===== src/rtl/booth_pkg.sv =====
// -----------------------------------------------------------------------------
// booth_pkg
// Shared definitions for the radix-4 Booth multiplier slice:
//   - state_t   : control FSM states (ST_IDLE, ST_RUN)
//   - pp_sel_t  : partial-product selection decoded from one Booth group
//   - GROUP_BITS / BITS_PER_ITER : Booth group width and multiplier bits retired per step
//   - n_iter()  : iteration count for a given operand width
// -----------------------------------------------------------------------------
package booth_pkg;

  typedef enum logic {
    ST_IDLE = 1'b0,
    ST_RUN  = 1'b1
  } state_t;

  // Overlapping 3-bit window of the multiplier, two new bits consumed per iteration
  localparam int GROUP_BITS    = 3;
  localparam int BITS_PER_ITER = 2;

  typedef enum logic [2:0] {
    PP_ZERO = 3'd0,
    PP_POS1 = 3'd1,
    PP_POS2 = 3'd2,
    PP_NEG2 = 3'd3,
    PP_NEG1 = 3'd4
  } pp_sel_t;

  // Operands are widened by two bits so signed and unsigned share one datapath;
  // each iteration retires two bits of that widened multiplier.
  function automatic int n_iter(input int width);
    return (width + 2) / BITS_PER_ITER;
  endfunction

endpackage


===== src/rtl/booth_r4_encoder.sv =====
// -----------------------------------------------------------------------------
// booth_r4_encoder
// Purely combinational radix-4 Booth recoder for one 3-bit multiplier group.
// Ports:
//   i_group : {q[i+1], q[i], q[i-1]} window of the multiplier
//   o_zero  : partial product is zero
//   o_two   : partial product magnitude is 2*M (else 1*M)
//   o_neg   : partial product is negated (never set together with o_zero)
// -----------------------------------------------------------------------------
module booth_r4_encoder
  import booth_pkg::*;
(
  input  logic [GROUP_BITS-1:0] i_group,
  output logic                  o_zero,
  output logic                  o_two,
  output logic                  o_neg
);

  pp_sel_t w_sel;

  // Map the group onto one of the five Booth digits {0, +1, +2, -2, -1}
  always_comb begin
    w_sel = PP_ZERO;
    case (i_group)
      3'b001, 3'b010: w_sel = PP_POS1;
      3'b011:         w_sel = PP_POS2;
      3'b100:         w_sel = PP_NEG2;
      3'b101, 3'b110: w_sel = PP_NEG1;
      default:        w_sel = PP_ZERO;
    endcase
  end

  assign o_zero = (w_sel == PP_ZERO);
  assign o_two  = (w_sel == PP_POS2) || (w_sel == PP_NEG2);
  assign o_neg  = (w_sel == PP_NEG2) || (w_sel == PP_NEG1);

endmodule


===== src/rtl/booth_r4_mult.sv =====
// -----------------------------------------------------------------------------
// booth_r4_mult
// Sequential radix-4 Booth multiplier, one add+shift iteration per clock.
// Operands are extended to WIDTH+2 bits (sign- or zero-extended per is_signed)
// so the same datapath serves both signed and unsigned operations.
// Ports:
//   clk        : clock, rising edge
//   rst        : synchronous reset, active-high, overrides start
//   start      : request, accepted only when idle
//   is_signed  : 1 = two's-complement operands, sampled with start
//   a, b       : multiplicand / multiplier, sampled with start
//   accumulate : (BOOTH_MAC_EN only) add product onto p instead of replacing it
//   busy       : high while an operation runs
//   done       : one-cycle pulse when p has been updated
//   p          : 2*WIDTH-bit product, held until the next completion
// Configuration macro: BOOTH_MAC_EN adds the accumulate port and p += product.
// -----------------------------------------------------------------------------
module booth_r4_mult
  import booth_pkg::*;
#(
  parameter int WIDTH = 8
) (
  input  logic               clk,
  input  logic               rst,
  input  logic               start,
  input  logic               is_signed,
  input  logic [WIDTH-1:0]   a,
  input  logic [WIDTH-1:0]   b,
`ifdef BOOTH_MAC_EN
  input  logic               accumulate,
`endif
  output logic               busy,
  output logic               done,
  output logic [2*WIDTH-1:0] p
);

  localparam int XW = WIDTH + 2;
  localparam int AW = XW + 2;
  localparam int PW = 2 * WIDTH;
  localparam int N  = n_iter(WIDTH);
  localparam int CW = $clog2(N + 1);

  state_t          r_state;
  logic [AW-1:0]   r_a;
  logic [XW:0]     r_q;
  logic [AW-1:0]   r_m;
  logic [CW-1:0]   r_cnt;
  logic            r_busy;
  logic            r_done;
  logic [PW-1:0]   r_p;
`ifdef BOOTH_MAC_EN
  logic            r_acc;
`endif

  logic [XW-1:0]   w_aExt;
  logic [XW-1:0]   w_bExt;
  logic            w_zero;
  logic            w_two;
  logic            w_neg;
  logic [AW-1:0]   w_mult;
  logic [AW-1:0]   w_pp;
  logic [AW-1:0]   w_operand;
  logic [AW-1:0]   w_sum;
  logic [AW-1:0]   w_newA;
  logic [XW:0]     w_newQ;
  logic [PW-1:0]   w_prod;

  assign w_aExt = is_signed ? {{2{a[WIDTH-1]}}, a} : {2'b00, a};
  assign w_bExt = is_signed ? {{2{b[WIDTH-1]}}, b} : {2'b00, b};

  booth_r4_encoder u_encoder (
    .i_group (r_q[GROUP_BITS-1:0]),
    .o_zero  (w_zero),
    .o_two   (w_two),
    .o_neg   (w_neg)
  );

  // Subtraction is done as invert plus carry-in so only one adder is needed
  assign w_mult    = w_two ? {r_m[AW-2:0], 1'b0} : r_m;
  assign w_pp      = w_zero ? '0 : w_mult;
  assign w_operand = w_neg ? ~w_pp : w_pp;
  assign w_sum     = r_a + w_operand + {{(AW-1){1'b0}}, w_neg};

  // Arithmetic right shift of {S,Q} by two in the same cycle as the add
  assign w_newA = {{2{w_sum[AW-1]}}, w_sum[AW-1:2]};
  assign w_newQ = {w_sum[1:0], r_q[XW:2]};
  assign w_prod = PW'({w_newA, w_newQ[XW:1]});

  // Control FSM and datapath registers: load operands on start, iterate N times,
  // then publish the product and pulse done for one cycle.
  always_ff @(posedge clk) begin
    if (rst) begin
      r_state <= ST_IDLE;
      r_a     <= '0;
      r_q     <= '0;
      r_m     <= '0;
      r_cnt   <= '0;
      r_busy  <= 1'b0;
      r_done  <= 1'b0;
      r_p     <= '0;
`ifdef BOOTH_MAC_EN
      r_acc   <= 1'b0;
`endif
    end else begin
      r_done <= 1'b0;
      case (r_state)
        ST_IDLE: begin
          if (start) begin
            r_a     <= '0;
            r_q     <= {w_bExt, 1'b0};
            r_m     <= {{2{w_aExt[XW-1]}}, w_aExt};
            r_cnt   <= '0;
            r_busy  <= 1'b1;
            r_state <= ST_RUN;
`ifdef BOOTH_MAC_EN
            r_acc   <= accumulate;
`endif
          end
        end
        ST_RUN: begin
          r_a   <= w_newA;
          r_q   <= w_newQ;
          r_cnt <= r_cnt + CW'(1);
          if (r_cnt == CW'(N - 1)) begin
`ifdef BOOTH_MAC_EN
            r_p <= r_acc ? (r_p + w_prod) : w_prod;
`else
            r_p <= w_prod;
`endif
            r_done  <= 1'b1;
            r_busy  <= 1'b0;
            r_state <= ST_IDLE;
          end
        end
        default: r_state <= ST_IDLE;
      endcase
    end
  end

  assign busy = r_busy;
  assign done = r_done;
  assign p    = r_p;

endmodule


===== config.mk =====
export PLATFORM = asap7
export DESIGN_NAME = booth_r4_mult
export DESIGN_NICKNAME = d
export VERILOG_FILES = /design/src/rtl/booth_pkg.sv /design/src/rtl/booth_r4_encoder.sv /design/src/rtl/booth_r4_mult.sv
export SDC_FILE = /design/constraint.sdc
export NUM_CORES = 1
export LEC_CHECK = 0
export ABC_AREA = 1
export BUFFER_PORTS_ARGS = -buffer_cell BUFx3_ASAP7_75t_R
export CORE_MARGIN = 1.2
export CORE_UTILIZATION = 24
export CORNER = TC
export DETAILED_ROUTE_END_ITERATION = 10
export PLACE_DENSITY = 0.53
export SLEW_MARGIN = 20
export SYNTH_ARGS = -nofsm -noshare
export SYNTH_HDL_FRONTEND = slang
export SYNTH_HIERARCHICAL = 1
export SYNTH_MINIMUM_KEEP_SIZE = 0
export SYNTH_SLANG_ARGS = --single-unit

===== constraint.sdc =====
# times in ps, capacitances in fF
create_clock -name clk -period 820 [get_ports clk]
set_input_delay 41 -clock clk [delete_from_list [all_inputs] [get_ports clk]]
set_output_delay 41 -clock clk [all_outputs]
set_load 0.5 [all_outputs]

# Word level (Yosys, flattened, before mapping)
# Cells that the tools add are included.
# classes
n_eq_ne	12
add_sub_neg	3
muxes	19
reduce_logical	9
bitwise	2
# ops
op	n
two-way mux 12 bit	3
two-way mux 10 bit	3
one-hot mux 12 bit (2 select lines)	1
one-hot mux 11 bit (2 select lines)	1
equality test 3 bit, second input constant	5
adder 12 x 1 -> 12 bit	1
adder 12 bit	1
equality test 3 x 2 -> 1 bit, second input constant	4
inverter 12 bit	1
one-hot mux 3 bit (4 select lines)	1
two-way mux 11 bit	1
one-hot mux 3 bit (2 select lines)	1
AND reduction 2 bit	3
OR reduction 2 bit	3
two-way mux 1 bit	5
one-hot mux 1 bit (2 select lines)	2
adder 3 x 1 -> 3 bit, second input constant	1
equality test 3 x 1 -> 1 bit, second input constant	1
zero test 3 bit	1
two-way mux 3 bit	1
logical OR 1 bit	2
inequality test 2 x 1 -> 1 bit, second input constant	1
inequality test 2 bit, second input constant	1
inverter 1 bit	1
# totals
output_inout_bits	18
input_bits	20
word_cells	53
reg_bits	55

# Logic depth before layout (Yosys ltp)
# Gate-level depths: netlist (run 1).
# logic_depth
word_depth	12
depth_mapped	17
ltp_nobuf	17

# Cells and area by module
# Netlist (run 1), hierarchy kept.
# by_module_without_submodules
module	seq_area_each_um2	area_each_um2	cells_per_inst	n_inst
booth_r4_mult	14.872	46.364	384	1
booth_r4_encoder	0.000	0.860	9	1

# Worst setup path after synthesis (run 1)
# Ideal clock, no wire load.
# synth_timing
path_kind	register to register
from	reg r_q[2]
to	reg r_a[4]
period_less_slack_ps	405.4
t_arrival_ps	383.8
path_slack_ps	414.6
stages_incl_launch_ff	17
n_path_buf	1
path_cell_list	DFFHQNx1 > INVx1 > INVx3 > AOI21x1 > NOR2x2 > BUFx6f > NOR2x1 > NAND2x1 > NAND2x1 > AND2x2 > FAx1 > NAND2x1 > OAI21x1 > AOI21x1 > AND2x2 > OAI21x1 > AOI21x1
# synth_between
word_cells_on_any_way	22
classes_between	2 x add/sub; 9 x eq/ne; 5 x mux; 1 x bitwise; 5 x reduce/logical
# synth_rtl
item	line_no	rtl
from (decl)	booth_r4_mult.sv:45	logic [XW:0] r_q;
from (signal assigned)	booth_r4_mult.sv:110	r_q <= {w_bExt, 1'b0};
from (signal assigned)	booth_r4_mult.sv:122	r_q <= w_newQ;
equality test 3 bit, or another cell as far along	booth_r4_encoder.sv:24	case (i_group)
OR reduction 2 bit	booth_r4_encoder.sv:24	
one-hot mux 3 bit (4 select lines) *	booth_r4_encoder.sv:24	
equality test 3 x 2 -> 1 bit or equality test 3 bit (tied branches)	booth_r4_encoder.sv:35	assign o_neg = (w_sel == PP_NEG2) || (w_sel == PP_NEG1);
logical OR 1 bit *	booth_r4_encoder.sv:35	
named net w_neg	booth_r4_mult.sv:59	logic w_neg;
two-way mux 12 bit	booth_r4_mult.sv:81	assign w_operand = w_neg ? ~w_pp : w_pp;
adder 12 bit	booth_r4_mult.sv:82	assign w_sum = r_a + w_operand + {{(AW-1){1'b0}}, w_neg};
adder 12 x 1 -> 12 bit *	booth_r4_mult.sv:82	
one-hot mux 12 bit (2 select lines) *	booth_r4_mult.sv:106	case (r_state)
to (signal assigned)	booth_r4_mult.sv:121	r_a <= w_newA;
to (decl)	booth_r4_mult.sv:44	logic [AW-1:0] r_a;
# The timed path passes the listed nets; every way through them passes the cells marked *.
# A chain may end at the register's enable or synchronous reset.

# Worst setup path after layout (run 1)
# layout_timing
from	reg r_q[0]
to	reg r_a[10]
# layout_between
elab_chain_len	12
word_cells_on_any_way	22
classes_between	2 x add/sub; 9 x eq/ne; 5 x mux; 1 x bitwise; 5 x reduce/logical
# layout_rtl
item	line_no	rtl
equality test 3 bit, or another cell as far along	booth_r4_encoder.sv:24	
OR reduction 2 bit	booth_r4_encoder.sv:24	
one-hot mux 3 bit (4 select lines) *	booth_r4_encoder.sv:24	
equality test 3 x 2 -> 1 bit	booth_r4_encoder.sv:34	assign o_two = (w_sel == PP_POS2) || (w_sel == PP_NEG2);
logical OR 1 bit *	booth_r4_encoder.sv:34	
named net w_two	booth_r4_mult.sv:58	logic w_two;
two-way mux 10 bit *	booth_r4_mult.sv:79	assign w_mult = w_two ? {r_m[AW-2:0], 1'b0} : r_m;
two-way mux 12 bit *	booth_r4_mult.sv:80	assign w_pp = w_zero ? '0 : w_mult;
inverter 12 bit	booth_r4_mult.sv:81	
two-way mux 12 bit *	booth_r4_mult.sv:81	
adder 12 bit *	booth_r4_mult.sv:82	
adder 12 x 1 -> 12 bit *	booth_r4_mult.sv:82	
one-hot mux 12 bit (2 select lines) *	booth_r4_mult.sv:106	
# Marked as above.

==> results of run 1 <==
==> stage by stage <==
step / instance area [um2] / setup WS, ps / std cells / utilization (%) / hold slack (ps)
after detailed placement: 52.3 / 361 / 519 / 27.3 / 52.3
final: 54.2 / 360 / 532 / 28.3 / 6.22
after global routing: 54.2 / 337 / 532 / 28.3 / 2.46
after CTS: 54.2 / 361 / 532 / 28.3 / 4.38
after global placement: 52.1 / 260 / 517 / 27.1 / 51.8
after floorplan: 47.2 / 415 / 393 / - / 47.6
==> layout by cell type (no fill, tap or decap), types with 2 or more instances in the layout <==
cell / synthesis / routed
INVx1: 66 / 66
DFFHQNx1: 51 / 51
NAND2x1: 48 / 48
AOI21x1: 39 / 39
BUFx3: 2 / 37
NOR2x1: 28 / 28
AND2x2: 24 / 24
AO22x1: 18 / 18
OAI21x1: 18 / 18
AO21x1: 13 / 13
OA21x2: 12 / 12
NAND3x1: 11 / 11
XOR2x2: 7 / 7
AND3x1: 7 / 7
AO221x1: 6 / 6
BUFx4: 0 / 5
BUFx2: 9 / 5
NAND2x2: 4 / 4
INVx2: 4 / 4
NOR2x2: 4 / 4
OA211x2: 4 / 4
INVx3: 3 / 3
OR3x1: 2 / 2
BUFx6f: 3 / 2
==> kinds of logic after synthesis <==
group,share of synthesized area (%)
buffers and inverters,10.0
DFF,31.5
and+or+nand+nor,27.1
xor gates and xnor gates,3.09
AOI/OAI and AO/OA,27.8
adders and majority gates,0.432
==> power by group <==
group	leakage (nW)	total [W]	internal (W)	switching, W
combinational	34.3	0.0000396	0.0000153	0.0000243
sequential	11.3	0.0000795	0.0000767	0.00000276
clock	1.80	0.0000569	0.0000295	0.0000275
total	47.4	0.000176	0.000121	0.0000545
==> flip-flops by register name, summed over array words and instances, names as in the netlist <==
name,count
r_cnt,3
done,1
r_q,11
busy,1
r_a,9
r_m,9
p,16
r_state,1
==> cell usage after synthesis <==
cell       n
XOR2x1     1
INVx2      4
FAx1       1
NAND3x1   11
AOI22x1    1
OAI21x1   18
OR3x1      2
BUFx6f     3
XOR2x2     7
AO21x1    13
NOR2x2     4
OA21x2    12
DFFHQNx1  51
AND4x1     1
OA211x2    4
BUFx4f     1
NAND2x1   48
BUFx2      9
NAND2x2    4
AO32x1     1
NOR3x1     1
NOR2x1    28
INVx3      3
AND3x1     7
INVx1     66
AO221x1    6
XNOR2x2    1
AND2x2    24
AO22x1    18
AOI21x1   39
BUFx3      2
OR2x2      1
AOI211x1   1
==> repair_timing <==
action	CTS	global route
setup buffers	0	0
hold buffers	5	0
endpoints found under the hold margin	7	0
==> final cells by class <==
class | instances | share of cell area [%]
inverters | 73 | 6.16
flip-flops and latches | 51 | 27.4
clock buffers | 7 | 2.12
repair buffers | 44 | 7.18
multi-input cells | 254 | 51.0
well taps | 102 | 5.49
clock inverters | 1 | 0.646
==> per-layer routing <==
metal / global-route usage, % / up-vias / wire [um]
M7: 0 / - / 0
M6: 0 / 0 / 0
M5: 0.979 / 0 / 27
M4: 1.79 / 26 / 57
M3: 8.59 / 101 / 449
M2: 9.91 / 1730 / 399
M1: - / 1333 / -
==> worst min path at each step <==
stage,startpoint,end,slack [ps],cells past startpoint
finish,a[4],r_m[4]$_SDFFE_PP0P_,6,2
CTS,a[4],r_m[4]$_SDFFE_PP0P_,4,2
floorplan,is_signed,r_m[8]$_SDFFE_PP0P_,48,1
global placement,p[15]$_SDFFE_PP0P_,p[15]$_SDFFE_PP0P_,52,1
global route,a[4],r_m[4]$_SDFFE_PP0P_,2,2
detailed placement,p[15]$_SDFFE_PP0P_,p[15]$_SDFFE_PP0P_,52,1
==> impl_metrics.json, run 1 <==
{
  "yosys.area.top_type_share_pct": 31.5,
  "grt_pass1_vias": 3051,
  "gp_congestion": 0.554,
  "multi_input_area_um2": 27.6,
  "die_y_um": 16.4,
  "cp_max_fo": 12,
  "syn_nets": 414,
  "register_area_um2": 14.9,
  "total_power_w": 0.000176,
  "p_leak_nw": 47.4,
  "wl_per_cell_um": 1.75,
  "period_minus_slack_ps": 460,
  "slew_violations": 0,
  "path_class": "reg2reg",
  "clockBufferDepth": 2,
  "clockRootBuffer": "BUFx4",
  "hpwlAfterDp_um": 719,
  "status": "completed",
  "route.antenna.remaining_nets": 0,
  "rsz0062_at_grt": "false",
  "num_vias": 3190,
  "crit_family": "simple AND/OR/NAND/NOR gates",
  "crit_path_end_kind": "flop",
  "drt_pass1_iterations": 2,
  "ys_seq_elements": 51,
  "fill_cells": 875,
  "path_cells": "INVx1, INVx1, AOI21x1, NOR2x1, INVx3, NAND2x1, INVx1, OAI21x1, AOI21x1, NOR2x1, NOR2x2, AOI21x1, INVx2, OAI21x1, AO21x1, NAND2x1, AOI21x1",
  "r2r-start": "r_q[0]$_SDFFE_PP0P_",
  "port_buffers": 37,
  "ios": 38,
  "syn-cell-area_um2": 47.2,
  "hold_viol_final": 0,
  "area_delta_synth_final_pct": 14.8,
  "cp_num_cells": 17,
  "ir_drop_mv": 0.902,
  "die-area_um2": 270,
  "cap_violations": 0,
  "syn_avg_cell_area_um2": 0.120,
  "layout.nets": 450,
  "crit_slowest_cell": "NOR2x1",
  "rr_endpoint": "r_a[10]$_SDFFE_PP0P_",
  "rrSetupSlack_ps": 360,
  "drc": 0,
  "clk_pin_slew_worst_paths_ps": 32,
  "cts_tree": "built",
  "cts_sinks": 51,
  "path_buf_inv": 5,
  "setup-tns-final_ps": 0,
  "drt_iter0_markers": 68,
  "worstHoldPathType": "in2reg",
  "diodes": 0,
  "ys_types": 33,
  "synthTopCellsByArea": "DFFHQNx1 31%, AOI21x1 9.6%, NAND2x1 8.9%, INVx1 6.1%, NOR2x1 5.2%",
  "fin_worst_skew_ps": 4.12,
  "netlist_instances": 393,
  "r2r_cells": 17,
  "startpoint_type": "flop",
  "die_w_um": 16.4,
  "htree_num_levels": 2,
  "start_util_pct": 24.6,
  "critPathMaxStageDelay_ps": 58,
  "grt_usage_pct": 4.38,
  "drive_gt1_share_pct": 27.0,
  "rows": 51,
  "synth_warnings": 33,
  "numCtsBuffers": 5,
  "final-setup-viol-count": 0,
  "core_um2": 192,
  "seq_area_frac_synth_pct": 31.5,
  "p_per_area_mw_per_mm2": 3250,
  "period_share_pct": 56.0,
  "totalWireLength_um": 933,
  "crit_arrival_ps": 507,
  "clkLatencyLatePin_ps": 62,
  "vias_per_cell": 6.00,
  "worstSetupStartpoint": "r_q[0]$_SDFFE_PP0P_",
  "cp_common_cell": "AOI21x1",
  "grt_pass1_wl_um": 1510,
  "grt_max_degree": 25,
  "worst_slew_pin_slew_ps": 176,
  "endpoint": "r_a[10]$_SDFFE_PP0P_",
  "fmax_mhz": 2180,
  "cp.required_ps": 868,
  "max-slew-margin-rel_pct": 44.9,
  "cts-resized-gates": 0,
  "globalRouteOverflowTotal": 0,
  "synth_top_cell_by_area": "DFFHQNx1"
}
Note: power is estimated with default switching activity, not from simulation.
==> run 2: changes to the inputs <==
- ABC_AREA: 1 -> 0
- PLACE_DENSITY: 0.53 -> 0.55
- clock period: 820 -> 375 ps (I/O delays scaled with it)
==> impl_metrics.json, run 2 <==
{
  "wl_m2_um": 375,
  "p_leak_nw": 49.7,
  "holdWs_ps": 1.73,
  "path_buf_inv": 3,
  "crit_arrival_ps": 490,
  "ys_types": 34,
  "mostFrequentLayoutCell": "BUFx3",
  "die_w_um": 15.9,
  "path_class": "reg2reg",
  "area_delta_synth_final_pct": 21.9,
  "total_power_w": 0.000393,
  "r2r_cells": 15,
  "numCtsBuffers": 5,
  "yosys.area.top_type_share_pct": 33.9,
  "rows": 49,
  "yosysMostFrequentCell": "DFFHQNx1",
  "violations": "setup timing",
  "synthTopCellsByCount": "51 x DFFHQNx1, 47 x NAND2x1, 45 x INVx1",
  "cts_tree": "built",
  "hold_viol_final": 0,
  "cp_max_fo": 4,
  "synth_top_cell_by_area": "DFFHQNx1",
  "ios": 38,
  "slew_violations": 0,
  "gp_congestion": 0.533,
  "critPathMaxStageDelay_ps": 61,
  "rr_endpoint": "r_a[6]$_SDFFE_PP0P_",
  "grt_max_degree": 31,
  "crit_path_end_kind": "flop",
  "htree_num_levels": 2,
  "clockBufferDepth": 2,
  "worst_slew_pin_slew_ps": 181,
  "fin_util_pct": 30.0,
  "period_minus_slack_ps": 441,
  "path_cells": "INVx2, INVx2, OR3x1, OAI21x1, AND2x2, AO211x2, XNOR2x2, FAx1, INVx1, MAJx2, AO221x1, AO221x1, AO21x1, XOR2x2, AO32x1",
  "totalWireLength_um": 855,
  "m4_length_um": 51,
  "globalRouteOverflowTotal": 0,
  "hold_start": "rst",
  "layout.nets": 440,
  "grt_usage_pct": 4.24,
  "ir_drop_mv": 1.81,
  "syn-cell-area_um2": 43.8,
  "rrSetupSlack_ps": -66,
  "grt_pass1_vias": 2930,
  "ys.flop_type": "DFFHQNx1",
  "p_per_area_mw_per_mm2": 7350,
  "fin_worst_skew_ps": 5.09,
  "die-area_um2": 253,
  "startpoint_type": "flop",
  "syn_nets": 365,
  "m3_length_um": 402,
  "seq_area_frac_synth_pct": 33.9,
  "cts_sinks": 51,
  "crit_slowest_cell": "DFFHQNx1",
  "max-slew-margin-rel_pct": 43.4,
  "synth_warnings": 33,
  "hpwlAfterDp_um": 635,
  "r2r-start": "r_q[2]$_SDFFE_PP0P_",
  "wl_per_cell_um": 1.65,
  "syn_avg_cell_area_um2": 0.127,
  "core_um2": 178,
  "diodes": 0,
  "cp.required_ps": 424,
  "drc": 0,
  "hold_path_depth": 2,
  "hold_end": "r_q[4]$_SDFFE_PP0P_",
  "drt_pass1_iterations": 3,
  "mostFrequentLayoutCells": "64 x BUFx3, 51 x DFFHQNx1, 47 x NAND2x1",
  "crit_family": "compound AO/OA/AOI/OAI gates",
  "period_share_pct": 118,
  "start_util_pct": 24.6,
  "clockRootBuffer": "BUFx4",
  "largest_reg_flops": 16,
  "netlist_instances": 344,
  "fmax_mhz": 2270,
  "pre_cts_ws_ps": -79.7,
  "synthTopCellsByArea": "DFFHQNx1 34%, OA211x2 11%, NAND2x1 9.4%, XNOR2x2 7.7%, INVx1 4.5%",
  "route.antenna.remaining_nets": 0,
  "clkLatencyLatePin_ps": 61,
  "setup-tns-final_ps": -552,
  "drive_gt1_share_pct": 49.5,
  "ys_seq_elements": 51,
  "clk_pin_slew_worst_paths_ps": 31,
  "synth-async-reset-ratio_pct": 0,
  "die_y_um": 15.9,
  "drt_iter0_markers": 81,
  "grt_pass1_wl_um": 1380,
  "cap_violations": 0,
  "rsz0062_at_grt": "true",
  "vias_per_cell": 6.00,
  "worst_slack_ps": -66.2,
  "worstHoldPathType": "in2reg",
  "num_vias": 3110,
  "final-setup-viol-count": 15,
  "port_buffers": 37,
  "status": "finished, violations left"
}
-- run 2: changes by cell type in the layout (fill, tap and decap cells not counted), moves of 13 or more --
cell | before | now
AND2x2 | 24 | 9
AO22x1 | 18 | 0
AOI21x1 | 39 | 4
BUFx2 | 5 | 24
BUFx3 | 37 | 64
INVx1 | 66 | 41
NOR2x1 | 28 | 10
OA211x2 | 4 | 40
OAI21x1 | 18 | 3
OR3x1 | 2 | 15
XNOR2x2 | 1 | 21
-- run 2: cells by family after synthesis --
family | Yosys count | synth area share (%)
xor+xnor | 24 | 8.78
buf+inv | 69 | 9.11
fa+ha+maj | 4 | 1.36
compound gates | 90 | 25.2
flops | 51 | 33.9
simple gates | 106 | 21.6
-- run 2: layer usage --
metal	up-vias	global-route usage, %	share of wire [%]
M1	1311	-	-
M2	1689	9.65	44
M3	85	8.24	47
M4	25	1.67	6.0
M5	0	1.05	2.9
M6	0	0	0
M7	-	0	0
-- run 2: cell type report --
| type | instances | area, um2 |
|---|---|---|
| Clock buffer | 6 | 0.714 |
| Clock inverter | 2 | 0.175 |
| Fill cell | 790 | 124 |
| Inverter | 47 | 2.19 |
| Multi-Input combinational cell | 224 | 25.0 |
| Sequential cell | 51 | 14.9 |
| Tap cell | 98 | 2.86 |
| Timing Repair Buffer | 90 | 7.64 |
-- run 2: timing repair --
item                                    in CTS  in global routing
gates cloned                                 0                  0
pin swaps                                    6                  2
gates resized for setup                      1                  2
hold buffers                                17                  7
endpoints found under the hold margin       18                  7
setup buffers                                3                  1
endpoints found under the setup margin      15                 15
-- run 2: worst max-delay path by stage --
stage / start / endpoint / slack (ps) / cells after the start
after detailed placement: r_q[2]$_SDFFE_PP0P_ / r_a[6]$_SDFFE_PP0P_ / -80 / 15
after floorplan: r_q[2]$_SDFFE_PP0P_ / r_a[6]$_SDFFE_PP0P_ / -90 / 17
final: r_q[2]$_SDFFE_PP0P_ / r_a[6]$_SDFFE_PP0P_ / -66 / 15
after global routing: r_q[2]$_SDFFE_PP0P_ / r_a[6]$_SDFFE_PP0P_ / -79 / 15
after CTS: r_q[2]$_SDFFE_PP0P_ / r_a[6]$_SDFFE_PP0P_ / -66 / 15
after global placement: r_q[2]$_SDFFE_PP0P_ / r_a[6]$_SDFFE_PP0P_ / -76 / 15
-- run 2: where the power goes --
group	internal [W]	leakage, nW	switching [W]
Combinational	0.0000661	37.3	0.0000539
Sequential	0.000170	11.3	0.00000885
Clock	0.0000383	1.11	0.0000553
-- run 2: stage by stage --
| step | cell area, um2 | cells |
|---|---|---|
| after floorplan | 43.9 | 344 |
| after global placement | 50.4 | 482 |
| after detailed placement | 50.4 | 482 |
| after CTS | 52.8 | 510 |
| after global routing | 53.4 | 518 |
| final | 53.4 | 518 |
==> run 3: changes to the inputs <==
- SETUP_SLACK_MARGIN: default -> 50.0
==> impl_metrics.json, run 3 (synthesis results as in run 2) <==
{
  "worst_slew_pin_slew_ps": 177,
  "ios": 38,
  "rrSetupSlack_ps": -66,
  "die_w_um": 15.9,
  "path_class": "reg2reg",
  "die_y_um": 15.9,
  "placed_area_um2": 50.3,
  "crit_path_end_kind": "flop",
  "holdWs_ps": 6.53,
  "top_usage_layer": "M2",
  "num_vias": 3158,
  "dp.cells": 481,
  "r2r-start": "r_q[2]$_SDFFE_PP0P_",
  "final_cell_area_um2": 53.8,
  "period_minus_slack_ps": 441,
  "period_share_pct": 118,
  "violations": "setup timing",
  "globalRouteOverflowTotal": 0,
  "fill_cells": 840,
  "worstSetupStartpoint": "r_q[2]$_SDFFE_PP0P_",
  "fin_worst_skew_ps": 4.78,
  "cts_sinks": 51,
  "hpwlAfterDp_um": 629,
  "clk_pin_slew_worst_paths_ps": 31,
  "vias_per_cell": 6.04,
  "die-area_um2": 253,
  "mostFrequentLayoutCells": "66 x BUFx3, 51 x DFFHQNx1, 47 x NAND2x1",
  "rsz0062_at_grt": "true",
  "final-setup-viol-count": 15,
  "slew_violations": 0,
  "grt_pass1_vias": 3019,
  "worstHoldPathType": "in2reg",
  "grt_pass1_wl_um": 1380,
  "max-slew-margin-rel_pct": 44.8,
  "worst_slack_ps": -66.3,
  "ir_drop_mv": 1.85,
  "clockRootBuffer": "BUFx4",
  "cp_max_fo": 4,
  "fmax_mhz": 2270,
  "gp_congestion": 0.531,
  "clockBufferDepth": 2,
  "m2_usage_pct": 9.87,
  "htree_num_levels": 2,
  "cts_tree": "built",
  "cap_violations": 0,
  "port_buffers": 37,
  "area_delta_synth_final_pct": 22.7,
  "totalWireLength_um": 850,
  "p_leak_nw": 50.3,
  "rr_endpoint": "r_a[6]$_SDFFE_PP0P_",
  "wl_per_cell_um": 1.63,
  "hold_viol_final": 0,
  "mostFrequentLayoutCell": "BUFx3",
  "r2r_cells": 16,
  "start_util_pct": 24.6,
  "grt_max_degree": 31,
  "route.antenna.remaining_nets": 0,
  "rows": 49,
  "crit_arrival_ps": 491,
  "fin_util_pct": 30.2,
  "diodes": 0,
  "largest_reg_flops": 16,
  "numCtsBuffers": 5,
  "drive_gt1_share_pct": 49.9,
  "drt_iter0_markers": 79,
  "grtUsagem4_pct": 1.52,
  "use_m3_pct": 8.14,
  "endpoint": "r_a[6]$_SDFFE_PP0P_",
  "status": "finished, violations left",
  "core_um2": 178,
  "startpoint_type": "flop",
  "p_per_area_mw_per_mm2": 7220,
  "drt_pass1_iterations": 3,
  "grt_usage_pct": 4.23,
  "layout.nets": 445,
  "drc": 0,
  "instances_no_fill": 523,
  "cp.required_ps": 425,
  "clkLatencyLatePin_ps": 61
}
run 3: final cells by class:
cell class / count / area [um2] / area share [%]
timing repair buffer: 95 / 8.11 / 15.1
clock buffer: 5 / 0.510 / 0.949
multi-input combinational: 224 / 25.0 / 46.4
clock inverter: 3 / 0.292 / 0.542
inverter: 47 / 2.17 / 4.04
tap: 98 / 2.86 / 5.31
sequential: 51 / 14.9 / 27.6
run 3: routing by layer:
metal	share of wire [%]	routed length (um)
M3	45	386
M6	0	0
M5	3.1	26
M4	6.1	52
M2	45	385
M7	0	0
run 3: worst max-delay path: stages, from the launching register on:
cell	delay, ps
DFFHQNx1	63
INVx2	12
INVx2	9
OR3x1	17
OAI21x1	19
BUFx6f	24
INVx5	7
AO211x2	27
XNOR2x2	38
FAx1	27
INVx1	16
MAJx2	30
AO221x1	31
AO221x1	30
AO21x1	22
XOR2x2	32
AO32x1	23
run 3: metrics by stage:
stage	total power, W	TNS [ps]	setup slack (ps)
2_1_floorplan	0.000277	-572	-89.7
6_report	0.000389	-652	-66.3
3_5_place_dp	0.000301	-742	-80.0
5_1_grt	0.000402	-839	-80.5
4_1_cts	0.000389	-588	-66.5
3_3_place_gp	0.000300	-694	-76.0
run 3: power breakdown:
group          switching (W)  leakage (nW)  internal (W)
registers         0.00000933          11.3      0.000170
clock network      0.0000585         0.955     0.0000292
logic              0.0000536          38.0     0.0000676
total               0.000121          50.3      0.000267
run 3: worst min-delay path by stage:
stage | from | to | cells after the start
floorplan | a[0] | r_m[0]$_SDFFE_PP0P_ | 1
global placement | a[6] | r_m[6]$_SDFFE_PP0P_ | 2
detailed placement | a[5] | r_m[5]$_SDFFE_PP0P_ | 2
CTS | a[7] | r_m[7]$_SDFFE_PP0P_ | 3
global route | is_signed | r_m[8]$_SDFFE_PP0P_ | 4
finish | is_signed | r_m[8]$_SDFFE_PP0P_ | 4
run 3: repair_timing:
item	CTS	global route
setup buffers	2	6
hold buffers	25	1
setup endpoints to repair	17	17
pin swaps	4	13
resized for setup	1	2
endpoints found under the hold margin	20	1
